===== config.mk =====
export PLATFORM = asap7
export DESIGN_NAME = reg_dump_streamer
export DESIGN_NICKNAME = d
export VERILOG_FILES = /design/src/rtl/reg_dump_streamer_pkg.sv /design/src/rtl/reg_dump_streamer.sv
export SDC_FILE = /design/constraint.sdc
export NUM_CORES = 1
export LEC_CHECK = 0
export ABC_AREA = 0
export BUFFER_PORTS_ARGS = -buffer_cell BUFx2_ASAP7_75t_R
export CAP_MARGIN = 30
export CORE_MARGIN = 1.5
export CORE_UTILIZATION = 56
export CORNER = TC
export CTS_BUF_LIST = BUFx8_ASAP7_75t_R BUFx16f_ASAP7_75t_R
export DETAILED_ROUTE_END_ITERATION = 12
export GPL_TIMING_DRIVEN = 0
export PLACE_DENSITY = 0.82
export SYNTH_ARGS = -nofsm -noshare
export SYNTH_HDL_FRONTEND = slang
export SYNTH_SLANG_ARGS = --single-unit

===== constraint.sdc =====
# times in ps, capacitances in fF
create_clock -name clk -period 270 [get_ports clk]
set_input_delay 54 -clock clk [delete_from_list [all_inputs] [get_ports clk]]
set_output_delay 54 -clock clk [all_outputs]
set_load 10 [all_outputs]

===== src/rtl/reg_dump_streamer_pkg.sv =====
// reg_dump_streamer_pkg: shared FSM state, register index type and default frame marker
package reg_dump_streamer_pkg;
  typedef enum logic [2:0] {IDLE, HEADER, FETCH, SEND, DONE} state_e;
  typedef logic [4:0] reg_idx_t;
  localparam logic [7:0] HEADER_BYTE_DEF = 8'hA5;
endpackage


===== src/rtl/reg_dump_streamer.sv =====
// reg_dump_streamer: walks a register range through a read port and streams a header byte plus each value as 4 little-endian bytes
// Ports: clk/reset (async, active-high); start begins a dump; read_address/read_data form the
// combinational register-file read port; tx_data/tx_valid/tx_ready form the byte stream;
// busy is high while a frame is in progress; done pulses once after the last byte is accepted.
module reg_dump_streamer
  import reg_dump_streamer_pkg::*;
#(
  parameter int FIRST_REG = 0,
  parameter int LAST_REG = 31,
  parameter logic [7:0] HEADER_BYTE = HEADER_BYTE_DEF
) (
  input  logic        clk,
  input  logic        reset,
  input  logic        start,
  output logic [4:0]  read_address,
  input  logic [31:0] read_data,
  output logic [7:0]  tx_data,
  output logic        tx_valid,
  input  logic        tx_ready,
  output logic        busy,
  output logic        done
);
  localparam reg_idx_t FIRST = reg_idx_t'(FIRST_REG);
  localparam reg_idx_t LAST = reg_idx_t'(LAST_REG);
  if (FIRST_REG < 0 || FIRST_REG > LAST_REG || LAST_REG > 31) begin : g_bad_range
    $fatal(1, "reg_dump_streamer: register range must satisfy 0 <= FIRST_REG <= LAST_REG <= 31");
  end
  state_e state_q, state_d;
  reg_idx_t reg_idx_q, reg_idx_d;
  logic [1:0] byte_cnt_q, byte_cnt_d;
  logic [31:0] shift_q, shift_d;
  always_ff @(posedge clk or posedge reset) begin
    if (reset) begin
      state_q <= IDLE;
      reg_idx_q <= FIRST;
      byte_cnt_q <= 2'd0;
      shift_q <= 32'h0;
    end else begin
      state_q <= state_d;
      reg_idx_q <= reg_idx_d;
      byte_cnt_q <= byte_cnt_d;
      shift_q <= shift_d;
    end
  end
  // Bytes leave from shift_q[7:0]; the value is captured once per register in FETCH,
  // while read_address has already been stable for the whole cycle.
  always_comb begin
    state_d = state_q;
    reg_idx_d = reg_idx_q;
    byte_cnt_d = byte_cnt_q;
    shift_d = shift_q;
    case (state_q)
      IDLE: if (start) begin
        state_d = HEADER;
        reg_idx_d = FIRST;
      end
      HEADER: if (tx_ready) state_d = FETCH;
      FETCH: begin
        shift_d = read_data;
        byte_cnt_d = 2'd0;
        state_d = SEND;
      end
      SEND: if (tx_ready) begin
        if (byte_cnt_q != 2'd3) begin
          shift_d = shift_q >> 8;
          byte_cnt_d = byte_cnt_q + 2'd1;
        end else if (reg_idx_q != LAST) begin
          reg_idx_d = reg_idx_q + 5'd1;
          state_d = FETCH;
        end else state_d = DONE;
      end
      DONE: state_d = IDLE;
      default: state_d = IDLE;
    endcase
  end
  always_comb begin
    tx_valid = (state_q == HEADER) || (state_q == SEND);
    tx_data = (state_q == HEADER) ? HEADER_BYTE : (state_q == SEND) ? shift_q[7:0] : 8'h00;
    busy = (state_q == HEADER) || (state_q == FETCH) || (state_q == SEND);
    done = state_q == DONE;
  end
  assign read_address = reg_idx_q;
endmodule


==> qor.yml, run 1 <==
run:
  drv_cap: 0
cells_and_area:
  antennaDiodeCount: 0
  instances_no_fill: 411
  fin_area_um2: 45.0
  fillers: 309
  drive_above_1_share_pct: 36.6
  synthToLayoutAreaGrowth_pct: 31.1
  nNetsFinal: 390
drt:
  wl_m3_um: 334
  wire_per_inst_um: 1.69
  drcViolationCount: 0
  m2_length_um: 256
  vias: 2621
  vias_per_cell: 6.38
  detail_route.wirelength_um: 695
  m4_length_um: 76
  drtIter0Drc: 72
  final_antenna_net_count: 0
  dr.pass1.iters: 4
sta:
  fin_crit_sh_pct: 101
  finalSetupViolCount: 4
  setup_ws_ps: -1.93
  whs_ps: 15.8
  layout_min_cycle_time_ps: 272
  worst_pin_slew_ps: 68.7
  maxSlewViolCount: 0
  tns_ps: -6.28
  clock_skew_ps: 2.37
  hold_viol_final: 0
  fmax_mhz: 3680
  rsz0062_at_grt: "yes"
  maxSlewHeadroom_pct: 78.5
synthesis:
  syn_inst: 246
  synth_seq_cells: 42
  avgSynthCellArea_um2: 0.140
  synth.yosys.seq_area_share_pct: 46.4
  synth.distinct_cells: 28
  synth_ff_type: "DFFASRHQNx1"
  postSynth.asyncResetShare_pct: 100
  synth_area_um2: 34.3
  yosys_warnings: 1
pwr:
  p_leak_nw: 33.8
  peakVddDrop_v: 0.00715
  pwr_density_cell_nw_per_um2: 27900
critical_path:
  crit_required_ps: 216
  path_cells: "BUFx3, NOR2x2, NAND2x2, NOR2x1, BUFx6f"
  slowest_delay_ps: 62
  start_kind: "flip-flop"
  worstSetupEndpointType: "primary output"
  cp_slowest_cell: "DFFASRHQNx1"
  r2r_start: "state_q[2]$_DFFE_PP0P_"
  crit_arrival_ps: 218
  ff2ff_setup_slack_ps: 10
  path_class: "flip-flop to primary output"
  crit_path_max_fanout: 7
  critPathLaunch: "state_q[1]$_DFFE_PP0P_"
clocking:
  clock-root-buffer: "BUFx8"
  numCtsBuffers: 5
  cts_buffer_depth: 2
  h-tree-depth: 2
  clock-sinks: 42
  cts_tree: "built"
  cts.clk_slew.worst_paths_ps: 18
  clock_latency_ps: 48
global_route:
  overflow: 0
  grt_max_degree: 30
  grt.total_usage_pct: 7.16
  grt_pass1_vias: 2445
  grt_pass1_wl_mm: 1.13
outcome:
  status: "finished, violations left"
  violations: "negative setup slack"
floorplan:
  io_pins: 52
  die_w_um: 10.8
  die_y_um: 10.8
  placementRows: 28
  coreArea_um2: 58.8
  die-area_um2: 117
  start_util_pct: 58.4
placed_design:
  pre_cts_ws_ps: -14.9
  gp_congestion: 0.564
  dp_hpwl_um: 532
  io_buffers: 51
  placed_area_um2: 41.8
  dp.cells: 395
min_path:
  hold_class: "input port to async pin"
-- layout by cell type, fill, tap and decap left out, types with 3 or more instances in the layout --
cell type,netlist,routed
AND3x1,5,5
AO21x1,28,28
AOI21x1,25,25
AO22x1,8,8
AND4x1,3,3
AND2x2,5,3
BUFx2,10,49
DFFASRHQNx1,42,42
OA21x2,6,6
INVx1,45,45
OA211x2,26,26
NOR2x1,10,10
BUFx8,0,5
OR3x1,4,4
BUFx3,7,13
BUFx6f,1,12
TIEHIx1,1,42
-- final timing paths --
kind                                           endpoint  cells after the start
worst max-delay path                         tx_data[4]                      5
worst min-delay path             shift_q[3]$_DFFE_PP0P_                      2
worst max register to register   shift_q[9]$_DFFE_PP0P_                      7
worst min register to register  shift_q[19]$_DFFE_PP0P_                      1
max in group asynchronous        state_q[1]$_DFFE_PP0P_                      3
min in group clk                shift_q[26]$_DFFE_PP0P_                      2
-- cells in the mapped netlist, types with 2 or more instances --
cell type	n	area share [%]
DFFASRHQNx1	42	46
OAI22x1	2	0.85
OA21x2	6	1.8
AO21x1	28	7.1
OR4x1	2	0.59
AND3x1	5	1.3
NAND2x1	4	1.0
NOR2x1	10	2.5
INVx1	45	5.7
AOI21x1	25	8.5
AOI211x1	2	1.0
BUFx3	7	1.8
OAI21x1	2	0.68
OA211x2	26	8.8
AND2x2	5	1.3
AND4x1	3	0.89
NOR2x2	2	0.85
BUFx2	10	2.1
AO22x1	8	3.1
OR3x1	4	1.0
-- layout make-up --
class	count	area [um2]	area share, %
clock buffer	5	0.875	1.94
clock inverter	3	0.204	0.453
tie	42	1.84	4.08
timing repair buffer	62	5.85	13.0
buffer	16	1.57	3.50
inverter	47	2.13	4.73
tap	56	1.63	3.63
sequential	42	15.9	35.4
multi-input combinational	138	15.0	33.3
-- report_power, final --
group / total, mW / internal [mW] / switching [mW] / leakage [nW]
sequential: 0.379 / 0.310 / 0.0697 / 7.40
clock: 0.131 / 0.0671 / 0.0640 / 1.40
combinational: 0.744 / 0.322 / 0.422 / 25.0
total: 1.25 / 0.699 / 0.555 / 33.8
-- registers in the layout (all words and copies together), names as in the netlist --
name	cells
state_q	3
read_address	5
shift_q	32
byte_cnt_q	2
-- per-layer routing --
metal	part of all wire, %	global-route usage (%)
M7	0	0
M6	0	0
M5	4.2	2.47
M4	11	3.13
M3	48	14.0
M2	37	15.4
-- logic make-up (layout without fill, tap and decap cells) --
kind of cell | after synthesis | after routing | synth area share, %
simple gates | 37 | 37 | 10.1
buf+inv | 65 | 133 | 10.5
other cells | 1 | 42 | 0.127
flops | 42 | 42 | 46.4
compound gates | 101 | 101 | 32.9
-- stage by stage --
stage / util [%] / power (mW)
after floorplan: - / 0.947
after global placement: 70.6 / 1.04
after detailed placement: 71.1 / 1.05
after CTS: 76.4 / 1.26
after global routing: 76.6 / 1.30
final: 76.6 / 1.25
-- critical path: cells and delay by family (launching register included) --
family,cells,cell delay [ps]
and+or+nand+nor,3,55
DFF,1,62
buffers and inverters,2,50
-- what timing repair did --
action / CTS / global route
pin swaps: 1 / 4
hold buffers: 0 / 0
setup endpoints to repair: 11 / 17
setup buffers: 9 / 1
gates resized for setup: 41 / 5
(Power assumes the default switching activity.)
==> inputs of run 2 (changes only) <==
CORE_UTILIZATION = 50   (was 56)
PLACE_DENSITY = 0.74   (was 0.82)
==> run 2 against run 1 <==
  * The run still ends with negative setup slack unresolved
  * Hold slack worse by 0.17 ps
  * Sequential share of layout area is 0.26 points lower
  * Maximum frequency is 0.37% higher
  * Critical endpoint is now tx_data[2]
  * Register-to-register slack hardly changed
  * Sequential cell count stayed put
  * Routed wire length is 0.14% higher
  * Final cell count is 1.5% higher
  * Utilization is 8.8 points lower
  * Combinational power is 1% higher
==> qor.yml, run 2 (synthesis results as in run 1) <==
outcome:
  status: "finished, violations left"
  violations: "negative setup slack"
pwr:
  p_seq_share_pct: 30.1  # -0.2 points
  comb_power_share_pct: 59.9  # +0.6 points
  pwr_density_cell_nw_per_um2: 27800  # -0.23%
  p_switching_mw: 0.554  # -0.34%
  peakVddDrop_v: 0.00811  # +13%
  p_int_mw: 0.707  # +1.2%
  p_clk_share_pct: 10.0  # -0.5 points
  p_leak_nw: 34.1  # +0.88%
  switching_share_pct: 43.9  # -0.38 points
  total_power_mw: 1.26  # +0.51%
global_route:
  grt_pass1_vias: 2487  # +1.7%
  grt_max_degree: 31  # +3.3%
  overflow: 0  # unchanged
  grt.total_usage_pct: 7.06  # -0.098 points
  grt_pass1_wl_mm: 1.15  # +1.9%
floorplan:
  placementRows: 30  # +7.1%
  die-area_um2: 127  # +8.6%
  coreArea_um2: 66.9  # +14%
  io_pins: 52  # unchanged
  die_w_um: 11.3  # +4.2%
  start_util_pct: 51.3  # -7.1 points
  die_y_um: 11.3  # +4.2%
sta:
  maxSlewHeadroom_pct: 80.3  # +1.8 points
  setup_ws_ps: -0.937  # +0.994 ps
  worst_pin_slew_ps: 63.0  # -5.69 ps
  fin_crit_sh_pct: 100  # -0.37 points
  layout_min_cycle_time_ps: 271  # -0.994 ps
  hold_viol_final: 0  # unchanged
  rsz0062_at_grt: "yes"
  clock_skew_ps: 1.82  # -0.546 ps
  fmax_mhz: 3690  # +0.37%
  whs_ps: 15.7  # -0.169 ps
  maxSlewViolCount: 0  # unchanged
  finalSetupViolCount: 4  # unchanged
critical_path:
  start_kind: "flip-flop"
  path_class: "flip-flop to primary output"
  worstSetupEndpointType: "primary output"
  crit_required_ps: 216  # about the same
  crit_arrival_ps: 217  # about the same
  crit_path_max_fanout: 5  # -2
clocking:
  clock-sinks: 42  # unchanged
  cts_buffer_depth: 2  # unchanged
  cts.clk_slew.worst_paths_ps: 16  # about the same
  cts_tree: "built"
  clock-root-buffer: "BUFx8"
  h-tree-depth: 2  # unchanged
  numCtsBuffers: 5  # unchanged
  clock_latency_ps: 47  # about the same
cells_and_area:
  largest_reg_flops: 32  # unchanged
  nNetsFinal: 393  # +0.77%
  layout_commonest_cell: "BUFx2"
  final_cell_mix: "BUFx2, INVx1, DFFASRHQNx1, TIEHIx1, AO21x1"
  fin_area_um2: 45.4  # +0.74%
  drive_above_1_share_pct: 37.3  # +0.64 points
  largest-register: "shift_q"
  antennaDiodeCount: 0  # unchanged
  synthToLayoutAreaGrowth_pct: 32.1
  fin_util_pct: 67.8  # -8.8 points
placed_design:
  io_buffers: 51  # unchanged
  gp_congestion: 0.532  # -5.6%
  pre_cts_ws_ps: -16.3  # -1.33 ps
  placed_area_um2: 41.9  # +0.28%
  dp_hpwl_um: 522  # -2.0%
drt:
  dr.pass1.iters: 3  # -1
  vias: 2581  # -1.5%
  drcViolationCount: 0  # unchanged
  m4_length_um: 82  # +7.9%
  final_antenna_net_count: 0  # unchanged
  detail_route.wirelength_um: 696  # +0.14%
  m2_length_um: 257  # +0.39%
  drtIter0Drc: 41  # -43%
  wl_m3_um: 327  # -2.1%
  vias_per_cell: 6.19  # -2.9%
  wire_per_inst_um: 1.67  # -1.3%
run:
  drv_cap: 0  # unchanged
min_path:
  hold_class: "input port to async pin"
run 2: cell count changes in the layout (fill, tap and decap cells not counted), sizes merged:
cell,change
BUF,+3
INV,-1
run 2: what timing repair did:
item	4_1_cts	5_1_grt
gates cloned	0	1
pin swaps	2	4
setup endpoints to repair	11	28
hold buffers	0	0
setup buffers	9	2
resized for setup	41	5
run 2: critical path, stage by stage, from the launching register on:
cell and delay [ps]:
DFFASRHQNx1 60, BUFx6f 24, BUFx12f 17, AND2x4 20, OA21x2 23, BUFx6f 22
run 2: layer usage:
layer  part of all wire, %  GRT usage [%]  up-vias
M3                      47           13.5      166
M6                       0              0        0
M1                       -              -     1017
M2                      37           15.6     1371
M5                     4.0           2.42        0
M4                      12           3.11       27
M7                       0              0        -
run 2: final timing paths:
| path | start | endpoint | slack (ps) | depth (start not counted) |
|---|---|---|---|---|
| max in group asynchronous | reset | state_q[0]$_DFFE_PP0P_ | 191 | 3 |
| max | state_q[2]$_DFFE_PP0P_ | tx_data[2] | -0.9 | 5 |
| max reg2reg | state_q[2]$_DFFE_PP0P_ | shift_q[16]$_DFFE_PP0P_ | 10 | 7 |
| min in group clk | read_data[27] | shift_q[27]$_DFFE_PP0P_ | 24 | 2 |
| min | reset | shift_q[1]$_DFFE_PP0P_ | 16 | 2 |
| min reg2reg | shift_q[20]$_DFFE_PP0P_ | shift_q[20]$_DFFE_PP0P_ | 58 | 1 |
run 2: layout make-up:
cell class / count / area, um2
multi-input combinational: 138 / 15.0
tie: 42 / 1.84
inverter: 47 / 2.13
clock inverter: 2 / 0.117
tap: 60 / 1.75
buffer: 17 / 1.72
clock buffer: 5 / 0.875
fill: 376 / 21.6
sequential: 42 / 15.9
timing repair buffer: 64 / 6.01
run 2: power by group through the flow:
stage          registers, mW  clock network (mW)  logic (mW)
5_1_grt                0.386               0.132       0.789
3_3_place_gp           0.386                   0       0.660
6_report               0.380               0.126       0.755
4_1_cts                0.379               0.126       0.754
3_5_place_dp           0.387                   0       0.666
2_1_floorplan          0.376                   0       0.571
run 2: metrics by stage:
step	setup TNS, ps	instances
floorplan	0	287
global placement	-59.0	398
detailed placement	-64.5	399
CTS	-12.6	415
global route	-46.8	417
finish	-2.56	417
==> inputs of run 3 (changes only) <==
ABC_AREA = 1   (was 0)
==> run 3 against run 2 <==
  * The run still ends with negative setup slack unresolved
  * Combinational power fell by 4.1%
  * Clock skew rose by 0.75 ps
  * Hold slack improved by 4.3 ps
  * Synthesized area rose by 5.0%
  * Highest routed layer unchanged
  * Synthesized cell count rose by 3.7%
  * Largest cell class is now multi-input combinational cells
  * Critical path type unchanged
==> qor.yml, run 3 <==
outcome:
  violations: "negative setup slack"
  status: "finished, violations left"
floorplan:
  io_pins: 52  # unchanged
  placementRows: 31  # +3.3%
  coreArea_um2: 71.0  # +6.0%
  die_y_um: 11.5  # +1.8%
  die_w_um: 11.5  # +1.8%
  die-area_um2: 132  # +3.7%
  start_util_pct: 50.8  # -0.50 points
synthesis:
  avgSynthCellArea_um2: 0.141  # +1.3%
  synth_area_um2: 36.1  # +5.0%
  synth.yosys.seq_area_share_pct: 44.2  # -2.2 points
  postSynth.asyncResetShare_pct: 100  # unchanged
  synthTopCellsByArea: "DFFASRHQNx1, NOR2x1, AOI21x1"
  synth.most_common_cell: "DFFASRHQNx1"
  synth_seq_cells: 42  # unchanged
  synth_common_cells: "DFFASRHQNx1, NOR2x1, INVx1, AO21x1, AOI21x1"
  yosys_warnings: 1  # unchanged
  synth_top_area_share_pct: 44.2  # -2.2 points
  syn_inst: 255  # +3.7%
  yosysTopAreaCell: "DFFASRHQNx1"
  synth.distinct_cells: 23  # -18%
  synth_ff_type: "DFFASRHQNx1"
clocking:
  cts_buffer_depth: 2  # unchanged
  cts_tree: "built"
  numCtsBuffers: 5  # unchanged
  hold_buffers: 0  # unchanged
  h-tree-depth: 2  # unchanged
  clock-root-buffer: "BUFx8"
  clock_latency_ps: 48  # about the same
  clock-sinks: 42  # unchanged
  cts.clk_slew.worst_paths_ps: 16  # about the same
global_route:
  overflow: 0  # unchanged
  grt_max_degree: 27  # -13%
  grt_pass1_wl_mm: 1.12  # -2.9%
  grt_pass1_vias: 2394  # -3.7%
  grt.total_usage_pct: 6.39  # -0.67 points
drt:
  vias_per_cell: 5.78  # -6.6%
  final_antenna_net_count: 0  # unchanged
  wire_per_inst_um: 1.57  # -6.1%
  drtIter0Drc: 43  # +4.9%
  dr.pass1.iters: 2  # -1
  vias: 2433  # -5.7%
  drcViolationCount: 0  # unchanged
  detail_route.wirelength_um: 660  # -5.2%
cells_and_area:
  largest_reg_flops: 32  # unchanged
  antennaDiodeCount: 0  # unchanged
  seq_area_um2: 15.9  # unchanged
  fillers: 428  # +14%
  multi_input_area_um2: 17.4  # +16%
  synthToLayoutAreaGrowth_pct: 26.9
  nNetsFinal: 394  # +0.25%
  final_cell_mix: "BUFx2, DFFASRHQNx1, TIEHIx1"
  instances_no_fill: 421  # +0.96%
  layout_commonest_cell: "BUFx2"
  drive_above_1_share_pct: 32.9  # -4.4 points
  largest-register: "shift_q"
  fin_util_pct: 64.5  # -3.3 points
placed_design:
  dp_hpwl_um: 517  # -0.82%
  gp_congestion: 0.519  # -2.6%
  dp.cells: 410  # +2.8%
  io_buffers: 51  # unchanged
pwr:
  p_leak_nw: 32.9  # -3.4%
  pwr_density_cell_nw_per_um2: 26400  # -5.1%
  peakVddDrop_v: 0.00685  # -15%
sta:
  worst_pin_slew_ps: 97.3  # +34.3 ps
  hold_viol_final: 0  # unchanged
  layout_min_cycle_time_ps: 279  # +7.88 ps
  setup_ws_ps: -8.82  # -7.88 ps
  fmax_mhz: 3590  # -2.8%
  whs_ps: 19.9  # +4.27 ps
  maxSlewViolCount: 0  # unchanged
  finalSetupViolCount: 22  # +18
  rsz0062_at_grt: "yes"
  clock_skew_ps: 2.57  # +0.748 ps
  fin_crit_sh_pct: 103  # +2.9 points
  maxSlewHeadroom_pct: 69.6  # -11 points
critical_path:
  path_class: "flip-flop to primary output"
  crit_required_ps: 216  # about the same
  start_kind: "flip-flop"
  crit_path_max_fanout: 5  # unchanged
  crit_arrival_ps: 225  # +8 ps
  worstSetupEndpointType: "primary output"
run:
  drv_cap: 0  # unchanged
min_path:
  hold_class: "input port to async pin"
## run 3: cell count changes after synthesis, moves of 5 or more
cell     before  now
NOR2x1       10   41
INVx1        45   29
AO22x1        8    0
NAND2x1       4   19
OAI22x1       2    8
BUFx2        10    5
OA211x2      26    0
OA21x2        6   25
## run 3: final cells by class
type                       instances  share of cell area [%]
clock buffer                       6                    2.30
clock inverter                     2                   0.319
tap                               62                    3.95
inverter                          30                    3.09
sequential                        42                    34.8
timing repair buffer              55                    10.3
tie                               42                    4.02
buffer                            14                    3.19
multi-input combinational        168                    38.0
## run 3: stage by stage
stage                     setup TNS, ps  area, um2  power, mW  setup WS, ps
after floorplan                       0       37.9      0.941          17.7
after global placement                0       43.4       1.03          6.80
after detailed placement              0       43.7       1.04          6.55
after CTS                         -57.0       45.6       1.21         -8.02
after global routing               -387       45.7       1.25         -16.6
final                             -84.4       45.7       1.21         -8.82
## run 3: path summary, 6_finish.rpt
check / to / cells after the start / slack [ps] / startpoint
max: tx_data[0] / 5 / -9 / state_q[0]$_DFFE_PP0P_
min: read_address[0]$_DFFE_PP0P_ / 2 / 20 / reset
max reg2reg: state_q[2]$_DFFE_PP0P_ / 8 / -3 / state_q[0]$_DFFE_PP0P_
min reg2reg: shift_q[30]$_DFFE_PP0P_ / 1 / 55 / shift_q[30]$_DFFE_PP0P_
max in group asynchronous: shift_q[5]$_DFFE_PP0P_ / 3 / 181 / reset
min in group clk: shift_q[28]$_DFFE_PP0P_ / 3 / 22 / read_data[28]
## run 3: cells by family (layout without fill, tap and decap cells)
| kind of cell | Yosys count | in the layout | share of synthesized area (%) |
|---|---|---|---|
| flip-flops | 42 | 42 | 44.2 |
| buffers and inverters | 44 | 107 | 7.68 |
| AND/OR/NAND/NOR | 70 | 70 | 18.1 |
| other | 1 | 42 | 0.121 |
| XOR/XNOR | 4 | 4 | 1.78 |
| AO/OA/AOI/OAI | 94 | 94 | 28.1 |
## run 3: timing repair
action,4_1_cts,5_1_grt
setup buffers,3,0
pin swaps,1,0
gates resized for setup,19,3
endpoints found under the setup margin,10,41
## run 3: where the power goes
group          total (mW)  internal [mW]  switching (mW)  leakage (nW)
clock network       0.142         0.0782          0.0640          1.59
logic               0.724          0.292           0.433          24.0
registers           0.340          0.293          0.0475          7.38
total                1.21          0.663           0.544          32.9
## run 3: metal layers
| layer | track usage (%) | wire, um | vias up |
|---|---|---|---|
| M7 | 0 | 0 | - |
| M6 | 0 | 0 | 0 |
| M5 | 2.38 | 30 | 0 |
| M4 | 2.54 | 47 | 29 |
| M3 | 12.0 | 311 | 100 |
| M2 | 14.5 | 271 | 1313 |
| M1 | - | - | 991 |
## run 3: critical path, cell delays in order, from the launching register on
cell         delay, ps
DFFASRHQNx1         68
INVx1               26
NAND2x2             15
INVx2               14
OA21x2              23
BUFx3               29
